===== config.mk =====
export PLATFORM = asap7
export DESIGN_NAME = dual_pe_writeback_unit
export DESIGN_NICKNAME = d
export VERILOG_FILES = /design/src/rtl/wb_pkg.sv /design/src/rtl/wb_fifo.sv /design/src/rtl/dual_pe_writeback_unit.sv
export SDC_FILE = /design/constraint.sdc
export NUM_CORES = 1
export LEC_CHECK = 0
export BUFFER_PORTS_ARGS = -buffer_cell BUFx2_ASAP7_75t_R
export CORE_MARGIN = 1
export CORE_UTILIZATION = 45
export CORNER = WC
export CTS_BUF_LIST = BUFx4_ASAP7_75t_R BUFx8_ASAP7_75t_R BUFx16f_ASAP7_75t_R
export CTS_CLUSTER_DIAMETER = 50
export DETAILED_ROUTE_END_ITERATION = 10
export PLACE_DENSITY = 0.75
export SLEW_MARGIN = 30
export SYNTH_ARGS = -nofsm -noshare
export SYNTH_HDL_FRONTEND = slang
export SYNTH_SLANG_ARGS = --single-unit

===== constraint.sdc =====
# times in ps, capacitances in fF
create_clock -name clk -period 1420 [get_ports clk]
set_input_delay 284 -clock clk [delete_from_list [all_inputs] [get_ports clk]]
set_output_delay 284 -clock clk [all_outputs]
set_load 0.5 [all_outputs]

===== src/rtl/wb_pkg.sv =====
// Shared types and widths for the dual-PE writeback path.
//   XLEN       : register data width
//   AW         : register address width
//   NREG       : number of architectural registers (width of the pending vector)
//   wb_entry_t : one buffered result {destination register, data}
package wb_pkg;
  localparam int XLEN = 32;
  localparam int AW   = 5;
  localparam int NREG = 32;

  typedef struct packed {
    logic [AW-1:0]   rd;
    logic [XLEN-1:0] data;
  } wb_entry_t;
endpackage


===== src/rtl/wb_fifo.sv =====
// Per-PE result FIFO for the writeback unit.
// Optional macro: WB_PENDING_EN adds the rd_mask output (one bit per register
// named by any occupied entry).
// Ports:
//   clk, rst      : clock, synchronous active-high reset (clears pointers/count)
//   push, push_entry : write one entry (ignored when full)
//   pop           : remove head (ignored when empty)
//   head, head_valid : oldest entry and its valid flag
//   count, full   : occupancy, registered
//   rd_mask       : (WB_PENDING_EN only) destinations held by occupied entries
module wb_fifo
  import wb_pkg::*;
#(
  parameter int DEPTH = 4
) (
  input  logic                         clk,
  input  logic                         rst,
  input  logic                         push,
  input  wb_entry_t                    push_entry,
  input  logic                         pop,
  output wb_entry_t                    head,
  output logic                         head_valid,
  output logic [$clog2(DEPTH+1)-1:0]   count,
  output logic                         full
`ifdef WB_PENDING_EN
  ,
  output logic [NREG-1:0]              rd_mask
`endif
);
  localparam int CW = $clog2(DEPTH+1);
  localparam int PW = $clog2(DEPTH);
  localparam logic [CW-1:0] DEPTH_C = CW'(DEPTH);

  wb_entry_t     mem [DEPTH];
  logic [PW-1:0] wr_ptr;
  logic [PW-1:0] rd_ptr;
  logic          do_push;
  logic          do_pop;

  assign full       = (count == DEPTH_C);
  assign head_valid = (count != '0);
  assign head       = mem[rd_ptr];
  assign do_push    = push && !full;
  assign do_pop     = pop && head_valid;

  // Control state: pointers wrap naturally because DEPTH is a power of two.
  always_ff @(posedge clk) begin
    if (rst) begin
      wr_ptr <= '0;
      rd_ptr <= '0;
      count  <= '0;
    end else begin
      if (do_push) wr_ptr <= wr_ptr + 1'b1;
      if (do_pop)  rd_ptr <= rd_ptr + 1'b1;
      case ({do_push, do_pop})
        2'b10:   count <= count + 1'b1;
        2'b01:   count <= count - 1'b1;
        default: ;
      endcase
    end
  end

  // Storage is never reset; occupancy alone decides what is valid.
  always_ff @(posedge clk) begin
    if (do_push) mem[wr_ptr] <= push_entry;
  end

`ifdef WB_PENDING_EN
  always_comb begin
    rd_mask = '0;
    for (int i = 0; i < DEPTH; i++) begin
      if (CW'(i) < count) rd_mask[mem[rd_ptr + PW'(i)].rd] = 1'b1;
    end
  end
`endif
endmodule


===== src/rtl/dual_pe_writeback_unit.sv =====
// Write side of the dual-PE register file: buffers PE1/PE2 results in two
// FIFOs and drains them onto two registered register-file write ports,
// never writing the same register on both ports in one cycle and dropping
// writes to x0.
// Optional macro: WB_PENDING_EN builds the in-flight register scoreboard;
// otherwise pending is tied to zero.
// Ports:
//   clk, rst                         : clock, synchronous active-high reset
//   in_valid/ready/rd/data_pe1, _pe2 : result channels from each PE
//   WE3/A3/WD3_PE1, _PE2             : register-file write ports
//   pending                          : bit r set while a write to r is in flight
module dual_pe_writeback_unit
  import wb_pkg::*;
#(
  parameter int DEPTH = 4
) (
  input  logic            clk,
  input  logic            rst,
  input  logic            in_valid_pe1,
  output logic            in_ready_pe1,
  input  logic [AW-1:0]   in_rd_pe1,
  input  logic [XLEN-1:0] in_data_pe1,
  input  logic            in_valid_pe2,
  output logic            in_ready_pe2,
  input  logic [AW-1:0]   in_rd_pe2,
  input  logic [XLEN-1:0] in_data_pe2,
  output logic            WE3_PE1,
  output logic [AW-1:0]   A3_PE1,
  output logic [XLEN-1:0] WD3_PE1,
  output logic            WE3_PE2,
  output logic [AW-1:0]   A3_PE2,
  output logic [XLEN-1:0] WD3_PE2,
  output logic [NREG-1:0] pending
);
  localparam int CW = $clog2(DEPTH+1);
  localparam logic [CW-1:0] DEPTH_C = CW'(DEPTH);

  wb_entry_t       head_pe1, head_pe2;
  logic            hv_pe1, hv_pe2;
  logic [CW-1:0]   cnt_pe1, cnt_pe2;
  logic            full_pe1, full_pe2;
  logic            push_pe1, push_pe2;
  logic            pop_pe1, pop_pe2;
  logic            issue_pe1, issue_pe2;
  logic            collide;
  logic            prio_pe2;
  logic            we_pe1_p1, we_pe2_p1;
  logic [AW-1:0]   a3_pe1_p1, a3_pe2_p1;
  logic [XLEN-1:0] wd3_pe1_p1, wd3_pe2_p1;
  logic            unused_full;

  // Ready follows the registered count, so a full FIFO refuses a push even
  // in a cycle where it also pops.
  assign in_ready_pe1 = !rst && (cnt_pe1 < DEPTH_C);
  assign in_ready_pe2 = !rst && (cnt_pe2 < DEPTH_C);
  assign push_pe1     = in_valid_pe1 && in_ready_pe1;
  assign push_pe2     = in_valid_pe2 && in_ready_pe2;
  assign unused_full  = full_pe1 | full_pe2;

`ifdef WB_PENDING_EN
  logic [NREG-1:0] mask_pe1, mask_pe2, mask_out;
`endif

  wb_fifo #(.DEPTH(DEPTH)) u_fifo_pe1 (
    .clk        (clk),
    .rst        (rst),
    .push       (push_pe1),
    .push_entry ('{rd: in_rd_pe1, data: in_data_pe1}),
    .pop        (pop_pe1),
    .head       (head_pe1),
    .head_valid (hv_pe1),
    .count      (cnt_pe1),
    .full       (full_pe1)
`ifdef WB_PENDING_EN
    ,
    .rd_mask    (mask_pe1)
`endif
  );

  wb_fifo #(.DEPTH(DEPTH)) u_fifo_pe2 (
    .clk        (clk),
    .rst        (rst),
    .push       (push_pe2),
    .push_entry ('{rd: in_rd_pe2, data: in_data_pe2}),
    .pop        (pop_pe2),
    .head       (head_pe2),
    .head_valid (hv_pe2),
    .count      (cnt_pe2),
    .full       (full_pe2)
`ifdef WB_PENDING_EN
    ,
    .rd_mask    (mask_pe2)
`endif
  );

  // ---- Stage p0: issue arbitration on the FIFO heads ----
  // A same-register collision lets PE1 go first; prio_pe2 then hands the next
  // colliding cycle to PE2 so the older PE2 entry cannot starve and the pair
  // lands PE1-then-PE2.
  assign collide   = hv_pe1 && hv_pe2 && (head_pe1.rd == head_pe2.rd) && (head_pe1.rd != '0);
  assign pop_pe1   = hv_pe1 && !(collide && prio_pe2);
  assign pop_pe2   = hv_pe2 && !(collide && !prio_pe2);
  assign issue_pe1 = pop_pe1 && (head_pe1.rd != '0);
  assign issue_pe2 = pop_pe2 && (head_pe2.rd != '0);

  // ---- Stage p1: registered write ports ----
  always_ff @(posedge clk) begin
    if (rst) begin
      we_pe1_p1 <= 1'b0;
      we_pe2_p1 <= 1'b0;
      prio_pe2  <= 1'b0;
    end else begin
      we_pe1_p1 <= issue_pe1;
      we_pe2_p1 <= issue_pe2;
      prio_pe2  <= collide && !prio_pe2;
    end
  end

  // Address/data are zeroed whenever no write is issued, which also clears
  // them during reset without a reset branch on the datapath.
  always_ff @(posedge clk) begin
    a3_pe1_p1  <= (issue_pe1 && !rst) ? head_pe1.rd   : '0;
    wd3_pe1_p1 <= (issue_pe1 && !rst) ? head_pe1.data : '0;
    a3_pe2_p1  <= (issue_pe2 && !rst) ? head_pe2.rd   : '0;
    wd3_pe2_p1 <= (issue_pe2 && !rst) ? head_pe2.data : '0;
  end

  assign WE3_PE1 = we_pe1_p1;
  assign A3_PE1  = a3_pe1_p1;
  assign WD3_PE1 = wd3_pe1_p1;
  assign WE3_PE2 = we_pe2_p1;
  assign A3_PE2  = a3_pe2_p1;
  assign WD3_PE2 = wd3_pe2_p1;

`ifdef WB_PENDING_EN
  always_comb begin
    mask_out = '0;
    if (we_pe1_p1) mask_out[a3_pe1_p1] = 1'b1;
    if (we_pe2_p1) mask_out[a3_pe2_p1] = 1'b1;
  end
  // x0 is never pending: its writes are discarded.
  assign pending = (mask_pe1 | mask_pe2 | mask_out) & {{(NREG-1){1'b1}}, 1'b0};
`else
  assign pending = '0;
`endif
endmodule


===== asap7_excerpts/config.mk =====
# Excerpt of asap7/config.mk
# A value set with ?= is a default, which the design's own settings replace.
export DONT_USE_CELLS          = *x1p*_ASAP7* *xp*_ASAP7*
export DONT_USE_CELLS          += SDF* ICG*
export PLACE_DENSITY ?= 0.60
export MIN_ROUTING_LAYER       ?= M2
export MIN_CLK_ROUTING_LAYER   ?= M4
export MAX_ROUTING_LAYER       ?= M7

===== asap7_excerpts/tech.lef =====
# Excerpt of asap7/lef/asap7_tech_1x_201209.lef
LAYER M1
  TYPE ROUTING ;
  DIRECTION VERTICAL ;
  PITCH 0.036 ;
  WIDTH 0.018 ;
END M1
LAYER M2
  TYPE ROUTING ;
  DIRECTION HORIZONTAL ;
  WIDTH 0.018 ;
  PITCH 0.045 0.036 ;
END M2
LAYER M3
  TYPE ROUTING ;
  DIRECTION VERTICAL ;
  PITCH 0.036 ;
  WIDTH 0.018 ;
END M3
LAYER M4
  TYPE ROUTING ;
  DIRECTION HORIZONTAL ;
  PITCH 0.048 ;
  WIDTH 0.024 ;
END M4
LAYER M5
  TYPE ROUTING ;
  DIRECTION VERTICAL ;
  PITCH 0.048 ;
  WIDTH 0.024 ;
END M5
LAYER M6
  TYPE ROUTING ;
  DIRECTION HORIZONTAL ;
  PITCH 0.064 ;
  WIDTH 0.032 ;
END M6
LAYER M7
  TYPE ROUTING ;
  DIRECTION VERTICAL ;
  PITCH 0.064 ;
  WIDTH 0.032 ;
  TYPE ROUTING ;
  DIRECTION VERTICAL ;
END M7
# Excerpt of asap7/lef/asap7sc7p5t_28_R_1x_220121a.lef
SITE asap7sc7p5t
  CLASS CORE ;
  SIZE 0.054 BY 0.270 ;
END asap7sc7p5t

===== asap7_excerpts/setRC.tcl =====
# Excerpt of asap7/setRC.tcl
# kohm/um and fF/um, for estimates until the routed wires are extracted.
set_layer_rc -layer M2 -resistance 4.62311E-02 -capacitance 1.84542E-01
set_layer_rc -layer M3 -resistance 3.63251E-02 -capacitance 1.53955E-01
set_layer_rc -layer M4 -resistance 2.03083E-02 -capacitance 1.89434E-01
set_layer_rc -layer M5 -resistance 1.93005E-02 -capacitance 1.71593E-01
set_layer_rc -layer M6 -resistance 1.18619E-02 -capacitance 1.76146E-01
set_layer_rc -layer M7 -resistance 1.25311E-02 -capacitance 1.47030E-01
set_wire_rc -signal -resistance 3.23151E-02 -capacitance 1.73323E-01
set_wire_rc -clock -resistance 5.13971E-02 -capacitance 1.44549E-01

===== asap7_excerpts/cells.lib =====
/* Excerpt of the cell library that the flow read, with its values unchanged. Cells: for some kinds
   of gate, the type with the most instances after synthesis (run 1). Some cells of the worst setup
   path after synthesis (run 1) are included. Some of that path's arcs have their delay table, with
   only the index points near the path's slews and loads. All files have the units and conditions of
   the first. Everything else is left out. */
/* asap7/lib/NLDM/asap7sc7p5t_AO_RVT_SS_nldm_211120.lib.gz */
library (asap7sc7p5t_AO_RVT_SS_nldm_211120) {
  delay_model : table_lookup;
  capacitive_load_unit (1,ff);
  leakage_power_unit : "1pW";
  time_unit : "1ps";
  voltage_unit : "1V";
  input_threshold_pct_fall : 50;
  input_threshold_pct_rise : 50;
  nom_temperature : 100;
  nom_voltage : 0.63;
  output_threshold_pct_fall : 50;
  output_threshold_pct_rise : 50;
  slew_lower_threshold_pct_fall : 10;
  slew_lower_threshold_pct_rise : 10;
  slew_upper_threshold_pct_fall : 90;
  slew_upper_threshold_pct_rise : 90;
  operating_conditions (PVT_0P63V_100C) {
    process : 1;
    temperature : 100;
    voltage : 0.63;
  }
  cell (AO21x1_ASAP7_75t_R) {
    area : 0.08748;
    leakage_power () {
      value : 1595.57;
    }
    pin (Y) {
      direction : output;
      function : "(A1 * A2) + (B)";
    }
    pin (A1) {
      direction : input;
      capacitance : 0.514506;
    }
    pin (A2) {
      direction : input;
      capacitance : 0.528252;
    }
    pin (B) {
      direction : input;
      capacitance : 0.529141;
    }
  }
}
/* asap7/lib/NLDM/asap7sc7p5t_INVBUF_RVT_SS_nldm_220122.lib.gz */
library (asap7sc7p5t_INVBUF_RVT_SS_nldm_211120) {
  lu_table_template (delay_template_7x7_x1) {
    variable_1 : input_net_transition;
    variable_2 : total_output_net_capacitance;
  }
  cell (BUFx2_ASAP7_75t_R) {
    area : 0.0729;
    pin (Y) {
      direction : output;
      function : "A";
      timing () {
        related_pin : "A";
        timing_sense : positive_unate;
        timing_type : combinational;
        cell_rise (delay_template_7x7_x1) {
          index_1 ("10, 20, 40");
          index_2 ("2.88, 5.76");
          values ( \
            "31.6256, 41.1868", \
            "35.1704, 44.8399", \
            "41.9959, 51.6744" \
          );
        }
        cell_fall (delay_template_7x7_x1) {
          index_1 ("5, 10");
          index_2 ("2.88, 5.76");
          values ( \
            "32.3373, 40.2369", \
            "33.9744, 41.8852" \
          );
        }
      }
    }
    pin (A) {
      direction : input;
      capacitance : 0.5065;
    }
  }
  cell (INVx1_ASAP7_75t_R) {
    area : 0.04374;
    pin (Y) {
      direction : output;
      function : "!A";
      timing () {
        related_pin : "A";
        timing_sense : negative_unate;
        timing_type : combinational;
        cell_rise (delay_template_7x7_x1) {
          index_1 ("10, 20, 40");
          index_2 ("0.72, 1.44");
          values ( \
            "11.7055, 16.4251", \
            "15.21, 20.0288", \
            "20.1677, 26.8262" \
          );
        }
      }
    }
    pin (A) {
      direction : input;
      capacitance : 0.578766;
    }
  }
}
/* asap7/lib/NLDM/asap7sc7p5t_SEQ_RVT_SS_nldm_220123.lib */
library (asap7sc7p5t_SEQ_RVT_SS_nldm_220123) {
  cell (DFFHQNx1_ASAP7_75t_R) {
    area : 0.2916;
    leakage_power () {
      value : 3148.24;
    }
    pin (QN) {
      direction : output;
      function : "IQN";
    }
    pin (CLK) {
      direction : input;
      capacitance : 0.446638;
    }
    pin (D) {
      direction : input;
      capacitance : 0.524726;
    }
    ff (IQN,IQNN) {
      clocked_on : "CLK";
      next_state : "!D";
    }
  }
}
/* asap7/lib/NLDM/asap7sc7p5t_SIMPLE_RVT_SS_nldm_211120.lib.gz */
library (asap7sc7p5t_SIMPLE_RVT_SS_nldm_211120) {
  lu_table_template (delay_template_7x7_x1) {
    variable_1 : input_net_transition;
    variable_2 : total_output_net_capacitance;
  }
  cell (AND2x2_ASAP7_75t_R) {
    area : 0.08748;
    pin (Y) {
      direction : output;
      function : "(A * B)";
      timing () {
        related_pin : "B";
        timing_sense : positive_unate;
        timing_type : combinational;
        cell_rise (delay_template_7x7_x1) {
          index_1 ("20, 40, 80");
          index_2 ("1.44, 2.88, 5.76");
          values ( \
            "32.8624, 38.5289, 48.544", \
            "39.1545, 44.7979, 54.791", \
            "48.3686, 54.1786, 64.3634" \
          );
        }
      }
    }
    pin (A) {
      direction : input;
      capacitance : 0.447496;
    }
    pin (B) {
      direction : input;
      capacitance : 0.490388;
    }
  }
  cell (NOR2x1_ASAP7_75t_R) {
    area : 0.08748;
    leakage_power () {
      value : 1352.53;
    }
    pin (Y) {
      direction : output;
      function : "(!A * !B)";
    }
    pin (A) {
      direction : input;
      capacitance : 0.940205;
    }
    pin (B) {
      direction : input;
      capacitance : 0.955654;
    }
  }
}

# Word-level counts from Yosys, hierarchy flattened
# Memories as Yosys holds them, arrays and structs flattened. A register that Yosys moved wholly into a read port is not among the register bits.
# Cells that the tools add are included.
# totals
reg_bits	91
latch_bits	0
ramBits	296
rom_bits	0
in_bits	78
output_inout_bits	110
wordCells	73
memories	2
# mem_list
name	depth	width	read_ports	rd_ports_with_merged_regs	wr	line	text
u_fifo_pe1.mem	4	37	1	1	1	wb_fifo.sv:34	wb_entry_t mem [DEPTH];
u_fifo_pe2.mem	4	37	1	1	1	wb_fifo.sv:34	
# op_classes
n_addsub	8
n_mul	0
div_mod_pow	0
order_cmp	2
n_eq_ne	7
shift	0
mux	10
n_bitwise	0
reduce_logical	31
# ops
cell	n
logical AND 1 bit	19
case mux 3 bit (2 select lines)	2
nonzero test 5 bit	2
adder 2 x 1 -> 2 bit (second input constant)	4
two-way mux 2 bit	4
adder 3 x 1 -> 3 bit (second input constant)	2
equality test 3 bit (second input constant)	2
logical NOT 1 bit	6
less-than comparator 3 bit (second input constant)	2
nonzero test 3 bit	2
subtractor 3 x 1 -> 3 bit (second input constant)	2
equality test 5 bit	1
equality test 2 x 1 -> 1 bit (second input constant)	2
equality test 2 bit (second input constant)	2
two-way mux 1 bit	4
nonzero test 2 bit	2

# Depth between registers and ports, before layout
# Gate-level depths: netlist (run 1).
# depth
word_depth	10
ltp_mapped	12
mapped_depth_nobuf	8

# Cells and area by module
# Synthesis (run 1) repeated with hierarchy kept, for this count alone.
# unflattened
hier_cells	2112
area_unflattened_um2	259.043
# by_module_without_submodules
module	n_inst	cells_per_inst	area_per_inst_um2	seq_area_each_um2
wb_fifo	2	858	105.413	45.781
dual_pe_writeback_unit	1	396	48.216	22.453

# Worst setup path after synthesis (run 1)
# Ideal clock, no wire load.
# synth_timing
kind	input to output
startpoint	input port rst
endpoint	output port in_ready_pe1
arrival_ps	427.7
required_ps	1136.0
setup_slack_ps	708.3
path_stages	4
path_buffers	2
path_cell_list	BUFx2 > INVx1 > BUFx2 > AND2x2
# synth_between
elab_chain_cells	2
# synth_lines
element	line	text
start: declaration	dual_pe_writeback_unit.sv:18	input logic rst,
logical NOT 1 bit	dual_pe_writeback_unit.sv:54	assign in_ready_pe1 = !rst && (cnt_pe1 < DEPTH_C);
logical AND 1 bit	dual_pe_writeback_unit.sv:54	
end: declaration	dual_pe_writeback_unit.sv:20	output logic in_ready_pe1,
# Every way passes these cells.

# Cells and area after synthesis (run 1), for the excerpt's cell types
# synth_cells_by_type
lib_cell	n	total_area_um2
DFFHQNx1	391	114.016
AO21x1	304	26.594
NOR2x1	302	26.419
INVx1	230	10.060
BUFx2	144	10.498
AND2x2	28	2.449
types not in the excerpt (26)	451	49.557
total	1850	239.593

# Cell delays on the worst setup path before layout (run 1)
# Ideal clock, no wire load.
# synth_path_start
kind	input to output
input_arrival_ps	284.0
# synth_arcs
lib_cell	pins	edge_in_out	in_slew_ps	fanout	output_load_fF	cell_delay_ps	out_arrival_ps
BUFx2	A -> Y	fall -> fall	0.0	8	5.11	36.8	320.8
INVx1	A -> Y	fall -> rise	32.4	2	1.02	20.8	341.6
BUFx2	A -> Y	rise -> rise	24.4	10	5.60	45.8	387.4
AND2x2	B -> Y	rise -> rise	45.2	2	1.42	40.3	427.7
# synth_capture
arrival_ps	427.7
required_ps	1136.0
setup_slack_ps	708.3

==> results of run 1 <==
==> final timing paths <==
kind / start / end / slack (ps) / cells past startpoint
max: register / A3_PE2[3] / 499 / 9
min: u_fifo_pe2.rd_ptr[1] / register / 99 / 2
max reg2reg: register / A3_PE2[3] / 499 / 9
min reg2reg: u_fifo_pe2.rd_ptr[1] / register / 99 / 2
==> per-stage QoR <==
stage               hold WS, ps  instance area [µm²]
finish                     99.2                  262
global route                102                  262
CTS                        98.9                  258
detailed placement          105                  249
global placement            106                  246
floorplan                   102                  241
==> registers in the layout, indices dropped and copies added (netlist names), 2 cells and up, named ones only <==
signal and cells:
u_fifo_pe1.mem 148, u_fifo_pe2.mem 148, WD3_PE1 32, WD3_PE2 32
A3_PE1 5, A3_PE2 5, u_fifo_pe1.count 3, u_fifo_pe2.count 3
u_fifo_pe1.rd_ptr 2, u_fifo_pe1.wr_ptr 2, u_fifo_pe2.rd_ptr 2, u_fifo_pe2.wr_ptr 2
==> area by class of cell <==
cell class                 instances  area [µm²]
multi-input combinational       1070         102
clock inverter                    10        1.02
inverter                         231        10.2
clock buffer                      30        8.09
tie                               32        1.40
sequential                       391         114
tap                              170        4.96
timing repair buffer             190        19.4
fill                            2536         266
==> kinds of logic after synthesis <==
kind of cell / count (synthesis) / share of synthesized area [%]
AOI/OAI and AO/OA: 539 / 22.9
xor gates and xnor gates: 8 / 0.536
buffers and inverters: 388 / 9.63
DFF: 391 / 47.6
other: 1 / 0.0183
and+or+nand+nor: 523 / 19.3
==> layout by cell type (no fill, tap or decap), drive strengths merged <==
master / count
NOR3: 1
OAI21: 1
AND3: 17
NAND2: 149
AOI211: 9
INV: 240
OR3: 6
AOI221: 2
AOI21: 4
XNOR2: 8
NAND3: 1
AND2: 31
AO211: 7
AO222: 1
OR2: 7
OR4: 5
OA211: 140
OA221: 3
AO21: 304
TIELO: 32
OA21: 68
OR5: 3
AND4: 1
CKINVDC: 1
BUF: 220
NOR2: 302
DFFHQN: 391
==> per-layer routing <==
metal	routed length [µm]	GRT usage, %	vias to the layer above
M2	1680	18.0	7658
M6	0	0	0
M7	0	0	-
M4	368	2.39	149
M3	1980	16.2	591
M5	171	2.08	0
M1	-	-	6074
==> worst reg2reg max path: stages (launching register included) <==
cell and delay, ps:
DFFHQNx3 172, INVx3 115, OA211x2 115, OA211x2 54, OR5x1 74, OR4x1 85
AND2x4 50, AND3x1 70, BUFx2 108, AND2x2 65
==> power by group <==
part           leakage, nW  internal (W)  switching [W]  total [W]
Combinational         1790      0.000166       0.000114   0.000281
Sequential            1190      0.000385      0.0000563   0.000442
Clock                  186     0.0000960      0.0000876   0.000184
==> reports/qor.log, run 1 <==
qor: power.peakVddDrop 0.00142 V
qor: synth.ys_dominant_reg_cell DFFHQNx1
qor: place.placed_cells_incl_taps 2071
qor: hold_path.worst_hold_path_type register to register
qor: synth.syn-instance-count 1850
qor: sta.timing.final.crit_share 64.9%
qor: global_routing.pin_count_of_the_biggest_net_entering_global_routing 93
qor: critical_path.worstSetupEndpointType register
qor: final_layout.finalCoreUtilization 49.6%
qor: synth.syn_area 240 µm²
qor: floorplanning.chipWidth 25.1 µm
qor: clock_tree.tritoncts_buffers 23
qor: critical_path.worstPathBufferInverterCount 2
qor: final_layout.area.growth.synth_to_final 9.21%
qor: clock_tree.clkSinkCount 391
qor: final_layout.proportion_of_layout_cells_with_a_drive_suffix_above_1 25.7%
qor: clock_tree.cts.repair.resized 0
qor: critical_path.cp_max_fo 41
qor: place.port_buffers 155
qor: clock_tree.insertion_delay 131 ps
qor: sta.worst_slew_margin_rel 33.9%
qor: clock_tree.clk_root_buffer_cell BUFx8
qor: synth.synth_seq_area_share 47.6%
qor: global_routing.first_global_vias 13832
qor: run.drv.max_cap_violation_count 0
qor: synth.synth_top_cells_by_area DFFHQNx1, AO21x1, NOR2x1
qor: critical_path.startpoint_type register
qor: route.num_vias 14472
qor: critical_path.critPathSlowestCell DFFHQNx3
qor: route.routed_wl 4.20 mm
qor: power.finalPower 0.000907 W
qor: run_status.run_status complete, no violations
qor: floorplanning.initial_utilization 45.4%
qor: global_routing.grt_pass1_wl 6.62 mm
qor: route.antenna_violating_nets_post_route 0
qor: synth.async_reset_ff_share 0%
qor: route.detailedRoute.firstPassIterationCount 4
qor: clock_tree.clock_tree_from_tritoncts done
qor: synth.synth_area_leader_cell DFFHQNx1
qor: sta.grt_setup_unrepaired false
qor: critical_path.worst_ep_arrival 1038 ps
qor: critical_path.crit_path_cell_trace INVx3 > OA211x2 > OA211x2 > OR5x1 > OR4x1 > AND2x4 > AND3x1 > BUFx2 > AND2x2
qor: floorplanning.io_pins 188
qor: sta.worst_slew_pin_slew 212 ps
qor: global_routing.grt.total_usage 7.94%
qor: clock_tree.cts-hold-fix-buffers 0
qor: sta.finalCriticalPeriod 921 ps
qor: route.drc 0
qor: route.drt_iter0_drc 282
qor: place.gp_congestion 0.532
qor: final_layout.num-nets-final 2017
qor: place.dpl.hpwl 2.74 mm
qor: floorplanning.core_area 528 µm²
qor: global_routing.grt_overflow_total 0
qor: critical_path.worst_path_largest_cell_delay 172 ps
qor: final_layout.num_antenna_cells 0
qor: sta.setup_violations 0
qor: synth.synth_top_cell_area_share 47.6%
qor: synth.count_leader_synth DFFHQNx1
qor: floorplanning.dieHeight 25.1 µm
qor: sta.finClkSkew 13.1 ps
qor: floorplanning.design.die.area 629 µm²
qor: clock_tree.cts_max_path_buffers 3
qor: sta.final.setup.tns 0 ps
qor: power.cellPowerDensity 3470 mW/mm²
qor: clock_tree.cts.repair_timing.setup_buffer_count 0
qor: critical_path.critical-path-top-delay-family simple AND/OR/NAND/NOR gates
qor: sta.finalHoldViolations 0
qor: synth.synth.cells.most_frequent DFFHQNx1, AO21x1, NOR2x1, INVx1, NAND2x1
qor: synth.yosysWarnings 1
qor: sta.fmax 1090 MHz
qor: synth.ys_types 32
qor: critical_path.worstPathRequired 1537 ps
qor: final_layout.layout.cells.non_filler 2124
qor: floorplanning.floorplan.rows 85
qor: critical_path.cp_common_cell OA211x2
qor: clock_tree.cts_htree_levels 1
qor: synth.postSynthRegisterBits 391
qor: power.cellLeakagePower 3170 nW
qor: sta.finalMaxSlewViolations 0
qor: route.wire_per_inst 1.98 µm
qor: route.number_of_vias_per_cell 6.81
qor: clock_tree.clk_pin_slew 23 ps
qor: synth.post_syn_area_per_cell 0.130 µm²
qor: sta.fin_ws 499 ps
qor: place.place_ws 507 ps
qor: critical_path.worst-setup-path-type register to register
Power figures use the tool's default switching activity.
==> inputs of run 2 (changes only) <==
--- a/config.mk
+++ b/config.mk
@@ -12,7 +12,7 @@
 export CTS_BUF_LIST = BUFx4_ASAP7_75t_R BUFx8_ASAP7_75t_R BUFx16f_ASAP7_75t_R
 export CTS_CLUSTER_DIAMETER = 50
 export DETAILED_ROUTE_END_ITERATION = 10
-export PLACE_DENSITY = 0.75
+export PLACE_DENSITY = 0.78
 export SLEW_MARGIN = 30
 export SYNTH_ARGS = -nofsm -noshare
 export SYNTH_HDL_FRONTEND = slang
==> constraint.sdc (replaced) <==
# times in ps, capacitances in fF
create_clock -name clk -period 822 [get_ports clk]
set_input_delay 164.4 -clock clk [delete_from_list [all_inputs] [get_ports clk]]
set_output_delay 164.4 -clock clk [all_outputs]
set_load 0.5 [all_outputs]
==> reports/qor.log, run 2 (same netlist as run 1, synthesis figures left out) <==
qor: run_status.run_status complete, no violations
qor: final_layout.finalCoreUtilization 49.4%
qor: critical_path.startpoint_type register
qor: floorplanning.chipWidth 25.1 µm
qor: clock_tree.cts-hold-fix-buffers 0
qor: floorplanning.initial_utilization 45.4%
qor: sta.grt_setup_unrepaired false
qor: place.port_buffers 155
qor: clock_tree.clkSinkCount 391
qor: route.routed_wl 4.19 mm
qor: clock_tree.tritoncts_buffers 23
qor: sta.finalHoldViolations 0
qor: final_layout.num-nets-final 2030
qor: place.placed_cells_incl_taps 2091
qor: final_layout.layout.cells.non_filler 2137
qor: route.number_of_vias_per_cell 6.89
qor: global_routing.grt.total_usage 7.92%
qor: sta.final.setup.tns 0 ps
qor: route.antenna_violating_nets_post_route 0
qor: final_layout.biggestRegsByFlops u_fifo_pe1.mem (148), u_fifo_pe2.mem (148)
qor: route.wire_per_inst 1.96 µm
qor: clock_tree.clk_root_buffer_cell BUFx8
qor: sta.fin_ws 120 ps
qor: floorplanning.design.die.area 629 µm²
qor: route.detailedRoute.firstPassIterationCount 4
qor: critical_path.cp_max_fo 23
qor: final_layout.most-common-layout-cells DFFHQNx1, AO21x1, NOR2x1
qor: route.num_vias 14718
qor: power.cellPowerDensity 5990 mW/mm²
qor: hold_path.worst_hold_path_type primary input to register
qor: sta.timing.final.crit_share 85.4%
qor: floorplanning.io_pins 188
qor: critical_path.crit-reg2reg-capture WD3_PE2[16]
qor: sta.setup_violations 0
qor: sta.worst_hold_slack_after_final_layout 66.7 ps
qor: floorplanning.floorplan.rows 85
qor: clock_tree.cts_max_path_buffers 3
qor: final_layout.area.growth.synth_to_final 8.86%
qor: place.dpl.hpwl 2.86 mm
qor: final_layout.proportion_of_layout_cells_with_a_drive_suffix_above_1 26.2%
qor: final_layout.num_antenna_cells 0
qor: clock_tree.cts.repair_timing.setup_buffer_count 0
qor: sta.worst_slew_pin_slew 201 ps
qor: power.peakVddDrop 0.00188 V
qor: sta.fmax 1430 MHz
qor: critical_path.worst-setup-path-type register to register
qor: sta.finalMaxSlewViolations 0
qor: power.cellLeakagePower 3080 nW
qor: critical_path.r2r_cells 9
qor: clock_tree.cts_htree_levels 1
qor: place.place_ws 132 ps
qor: floorplanning.dieHeight 25.1 µm
qor: clock_tree.clock_tree_from_tritoncts done
qor: critical_path.endpoint WD3_PE2[16]
qor: critical_path.worstPathRequired 940 ps
qor: global_routing.grt_overflow_total 0
qor: floorplanning.core_area 528 µm²
qor: sta.finClkSkew 14.6 ps
qor: route.drc 0
qor: clock_tree.insertion_delay 133 ps
qor: clock_tree.cts.repair.resized 0
qor: clock_tree.clk_pin_slew 26 ps
qor: run.drv.max_cap_violation_count 0
qor: place.gp_congestion 0.528
qor: sta.finalCriticalPeriod 702 ps
qor: global_routing.first_global_vias 13845
qor: final_layout.final.fill_count 2411
qor: sta.worst_slew_margin_rel 37.3%
qor: critical_path.worstSetupEndpointType register
qor: global_routing.grt_pass1_wl 6.62 mm
qor: route.drt_iter0_drc 329
qor: critical_path.r2r_setup_slack 120 ps
qor: final_layout.most_common_cell_after_layout_fill_and_taps_aside DFFHQNx1
qor: global_routing.pin_count_of_the_biggest_net_entering_global_routing 75
qor: critical_path.worst_ep_arrival 820 ps
[run 2: cell types whose count changed in the layout (fill, tap and decap cells not counted), sizes merged]
cell / before / now
CKINVDC: 1 / 3
BUF: 220 / 228
INV: 240 / 243
[run 2: final cells by class]
cell class | instances | area [µm²] | area share [%]
tap | 170 | 4.96 | 1.90
inverter | 231 | 10.1 | 3.89
multi-input combinational | 1070 | 102 | 39.3
clock buffer | 25 | 7.44 | 2.85
timing repair buffer | 203 | 18.3 | 7.03
sequential | 391 | 114 | 43.7
clock inverter | 15 | 1.97 | 0.755
tie | 32 | 1.40 | 0.537
[run 2: routing by layer]
| metal | vias to the layer above | wire, µm | global-route usage [%] |
|---|---|---|---|
| M2 | 7812 | 1600 | 18.1 |
| M3 | 671 | 1980 | 16.1 |
| M5 | 0 | 182 | 2.25 |
| M4 | 135 | 422 | 2.13 |
| M7 | - | 0 | 0 |
| M1 | 6100 | - | - |
| M6 | 0 | 0 | 0 |
[run 2: worst min-delay path by stage]
stage                                startpoint  cells past startpoint  slack [ps]               endpoint
after floorplan           u_fifo_pe1.mem[0][32]                      2         102  u_fifo_pe1.mem[0][32]
after CTS                       in_data_pe2[17]                      2          62  u_fifo_pe2.mem[2][17]
final                           in_data_pe2[12]                      2          67  u_fifo_pe2.mem[1][12]
after global placement    u_fifo_pe2.mem[3][21]                      2         106  u_fifo_pe2.mem[3][21]
after detailed placement  u_fifo_pe2.mem[2][19]                      2         105  u_fifo_pe2.mem[2][19]
after global routing            in_data_pe2[12]                      2          60  u_fifo_pe2.mem[2][12]
[run 2: where the power goes]
| group | switching (W) | internal (W) | total [W] |
|---|---|---|---|
| Clock | 0.000157 | 0.000158 | 0.000315 |
| Combinational | 0.000204 | 0.000285 | 0.000491 |
| Sequential | 0.0000902 | 0.000664 | 0.000756 |
[run 2: worst max-delay path, cell delays in order (launching register included)]
cell	delay, ps
DFFHQNx2	150
INVx2	46
OA211x2	77
OA221x2	56
OR4x1	66
OR4x1	79
AND2x4	49
AND3x1	48
BUFx3	66
OA21x2	42
[run 2: per-stage QoR]
stage,cell area (µm²),total power [W]
global placement,247,0.00124
CTS,259,0.00156
floorplan,241,0.00119
global route,261,0.00161
finish,261,0.00156
detailed placement,250,0.00126
==> inputs of run 3 (changes only) <==
--- a/config.mk
+++ b/config.mk
@@ -5,6 +5,7 @@
 export SDC_FILE = /design/constraint.sdc
 export NUM_CORES = 1
 export LEC_CHECK = 0
+export ABC_AREA = 1
 export BUFFER_PORTS_ARGS = -buffer_cell BUFx2_ASAP7_75t_R
 export CORE_MARGIN = 1
 export CORE_UTILIZATION = 45
==> reports/qor.log, run 3 <==
qor: sta.finalMaxSlewViolations 0
qor: synth.synth_area_leader_cell DFFHQNx1
qor: global_routing.groute.layer.m3.usage 16.3%
qor: sta.finClkSkew 14.8 ps
qor: place.dpl.hpwl 2.77 mm
qor: synth.synth_top_cell_area_share 49.2%
qor: synth.yosysWarnings 1
qor: sta.finalCriticalPeriod 720 ps
qor: clock_tree.clock_tree_from_tritoncts done
qor: synth.ys_dominant_reg_cell DFFHQNx1
qor: final_layout.proportion_of_layout_cells_with_a_drive_suffix_above_1 14.7%
qor: power.peakVddDrop 0.00266 V
qor: floorplanning.io_pins 188
qor: sta.final.setup.tns 0 ps
qor: run_status.run_status complete, no violations
qor: clock_tree.clkSinkCount 391
qor: clock_tree.cts_max_path_buffers 3
qor: global_routing.m2_global_route_usage 19.6%
qor: synth.async_reset_ff_share 0%
qor: global_routing.grt_overflow_total 0
qor: floorplanning.initial_utilization 45.7%
qor: sta.worst_slew_margin_rel 36.9%
qor: floorplanning.floorplan.rows 83
qor: synth.syn-instance-count 1731
qor: route.drt_iter0_drc 379
qor: critical_path.worstPathRequired 931 ps
qor: critical_path.worst_path_largest_cell_delay 113 ps
qor: critical_path.cp_common_cell NOR2x2
qor: synth.ys_types 30
qor: global_routing.grt_pass1_wl 6.73 mm
qor: route.antenna_violating_nets_post_route 0
qor: floorplanning.core_area 507 µm²
qor: synth.synth.cells.most_frequent AO21x1, DFFHQNx1, NOR2x1, BUFx2, INVx1
qor: final_layout.final.fill_count 2311
qor: global_routing.top_usage_layer M2
qor: power.cellPowerDensity 6330 mW/mm²
qor: sta.timing.final.crit_share 87.6%
qor: floorplanning.dieHeight 24.7 µm
qor: final_layout.layout.cells.non_filler 2007
qor: clock_tree.tritoncts_buffers 23
qor: route.drc 0
qor: place.placed_cells_incl_taps 1966
qor: final_layout.multi_input_comb_area 100 µm²
qor: final_layout.area.growth.synth_to_final 7.94%
qor: critical_path.worst_ep_arrival 829 ps
qor: floorplanning.design.die.area 609 µm²
qor: final_layout.most-common-layout-cells AO21x1, DFFHQNx1, NOR2x1
qor: floorplanning.chipWidth 24.7 µm
qor: place.port_buffers 155
qor: synth.synth_top_cells_by_area DFFHQNx1, AO21x1, NOR2x1
qor: final_layout.most_common_cell_after_layout_fill_and_taps_aside AO21x1
qor: route.detailedRoute.firstPassIterationCount 4
qor: clock_tree.cts_htree_levels 1
qor: power.cellLeakagePower 2860 nW
qor: clock_tree.cts.repair_timing.setup_buffer_count 0
qor: final_layout.num_antenna_cells 0
qor: sta.setup_violations 0
qor: clock_tree.insertion_delay 133 ps
qor: clock_tree.cts.repair.resized 0
qor: synth.post_syn_area_per_cell 0.134 µm²
qor: run.drv.max_cap_violation_count 0
qor: critical_path.startpoint_type register
qor: sta.worst_hold_slack_after_final_layout 68.6 ps
qor: clock_tree.clk_root_buffer_cell BUFx8
qor: global_routing.grt.total_usage 8.21%
qor: route.num_vias 14313
qor: power.finalPower 0.00158 W
qor: sta.worst_slew_pin_slew 202 ps
qor: critical_path.worstSetupEndpointType register
qor: synth.count_leader_synth AO21x1
qor: critical_path.worst-setup-path-type register to register
qor: hold_path.worst_hold_path_type primary input to register
qor: place.gp_congestion 0.536
qor: critical_path.cp_max_fo 74
qor: clock_tree.clk_pin_slew 26 ps
qor: synth.synth_seq_area_share 49.2%
qor: clock_tree.cts-hold-fix-buffers 0
qor: final_layout.biggestRegsByFlops u_fifo_pe1.mem (148), u_fifo_pe2.mem (148)
qor: route.wire_per_inst 2.09 µm
qor: final_layout.num-nets-final 1903
qor: sta.fmax 1390 MHz
qor: sta.finalHoldViolations 0
qor: global_routing.pin_count_of_the_biggest_net_entering_global_routing 75
qor: synth.postSynthRegisterBits 391
qor: final_layout.area.sequential 114 µm²
qor: synth.syn_area 232 µm²
qor: global_routing.first_global_vias 13500
qor: route.routed_wl 4.19 mm
qor: route.number_of_vias_per_cell 7.13
qor: critical_path.critPathSlowestCell DFFHQNx3
qor: global_routing.use_m4 2.23%
qor: sta.grt_setup_unrepaired false
qor: critical_path.crit_path_cell_trace BUFx5 > OAI21x1 > OAI22x1 > NAND3x1 > NOR2x2 > NOR2x2 > NAND2x2 > OAI21x1 > NOR2x2 > INVx4 > AOI21x1
[run 3: path summary, 6_finish.rpt]
kind / startpoint / to / slack [ps] / cells past startpoint
max: register / WD3_PE2[6] / 102 / 11
min: in_data_pe1[28] / u_fifo_pe1.mem[1][28] / 69 / 2
max reg2reg: register / WD3_PE2[6] / 102 / 11
min reg2reg: u_fifo_pe1.rd_ptr[1] / register / 95 / 2
[run 3: report_power, final]
| part | leakage, nW | internal (W) | switching (W) |
|---|---|---|---|
| clock | 195 | 0.000176 | 0.000150 |
| sequential | 1190 | 0.000652 | 0.0000750 |
| combinational | 1480 | 0.000262 | 0.000266 |
| total | 2860 | 0.00109 | 0.000491 |
[run 3: cell type report]
cell class / count / area share, %
Sequential cell: 391 / 45.6
Multi-Input combinational cell: 1088 / 40.2
Timing Repair Buffer: 190 / 5.99
Clock buffer: 34 / 3.49
Tap cell: 166 / 1.94
Inverter: 99 / 1.81
Tie cell: 32 / 0.560
Clock inverter: 7 / 0.408
[run 3: logic make-up after synthesis]
kind of cell | share of synthesized area (%)
AOI/OAI and AO/OA | 26.8
and+or+nand+nor | 16.1
DFF | 49.2
buffers and inverters | 7.40
xor gates and xnor gates | 0.428
other | 0.0189
[run 3: routing by layer]
layer	part of all wire [%]	wire length (µm)	vias to the layer above
M7	0	0	-
M6	0	0	0
M5	3.8	158	0
M4	9.5	396	158
M3	47	1970	735
M2	40	1660	7618
M1	-	-	5802
[run 3: worst max-delay path: cells and delay by family, from the launching register on]
kind            cells  cell delay, ps
flops               1             113
buf+inv             2             183
compound gates      4             194
simple gates        5             180
[run 3: per-stage QoR]
stage               instance area [µm²]  setup slack [ps]  util [%]
floorplan                           233               218         -
global placement                    240               127      47.3
detailed placement                  240               117      47.4
CTS                                 250              98.9      49.3
global route                        250              61.7      49.3
finish                              250               102      49.3
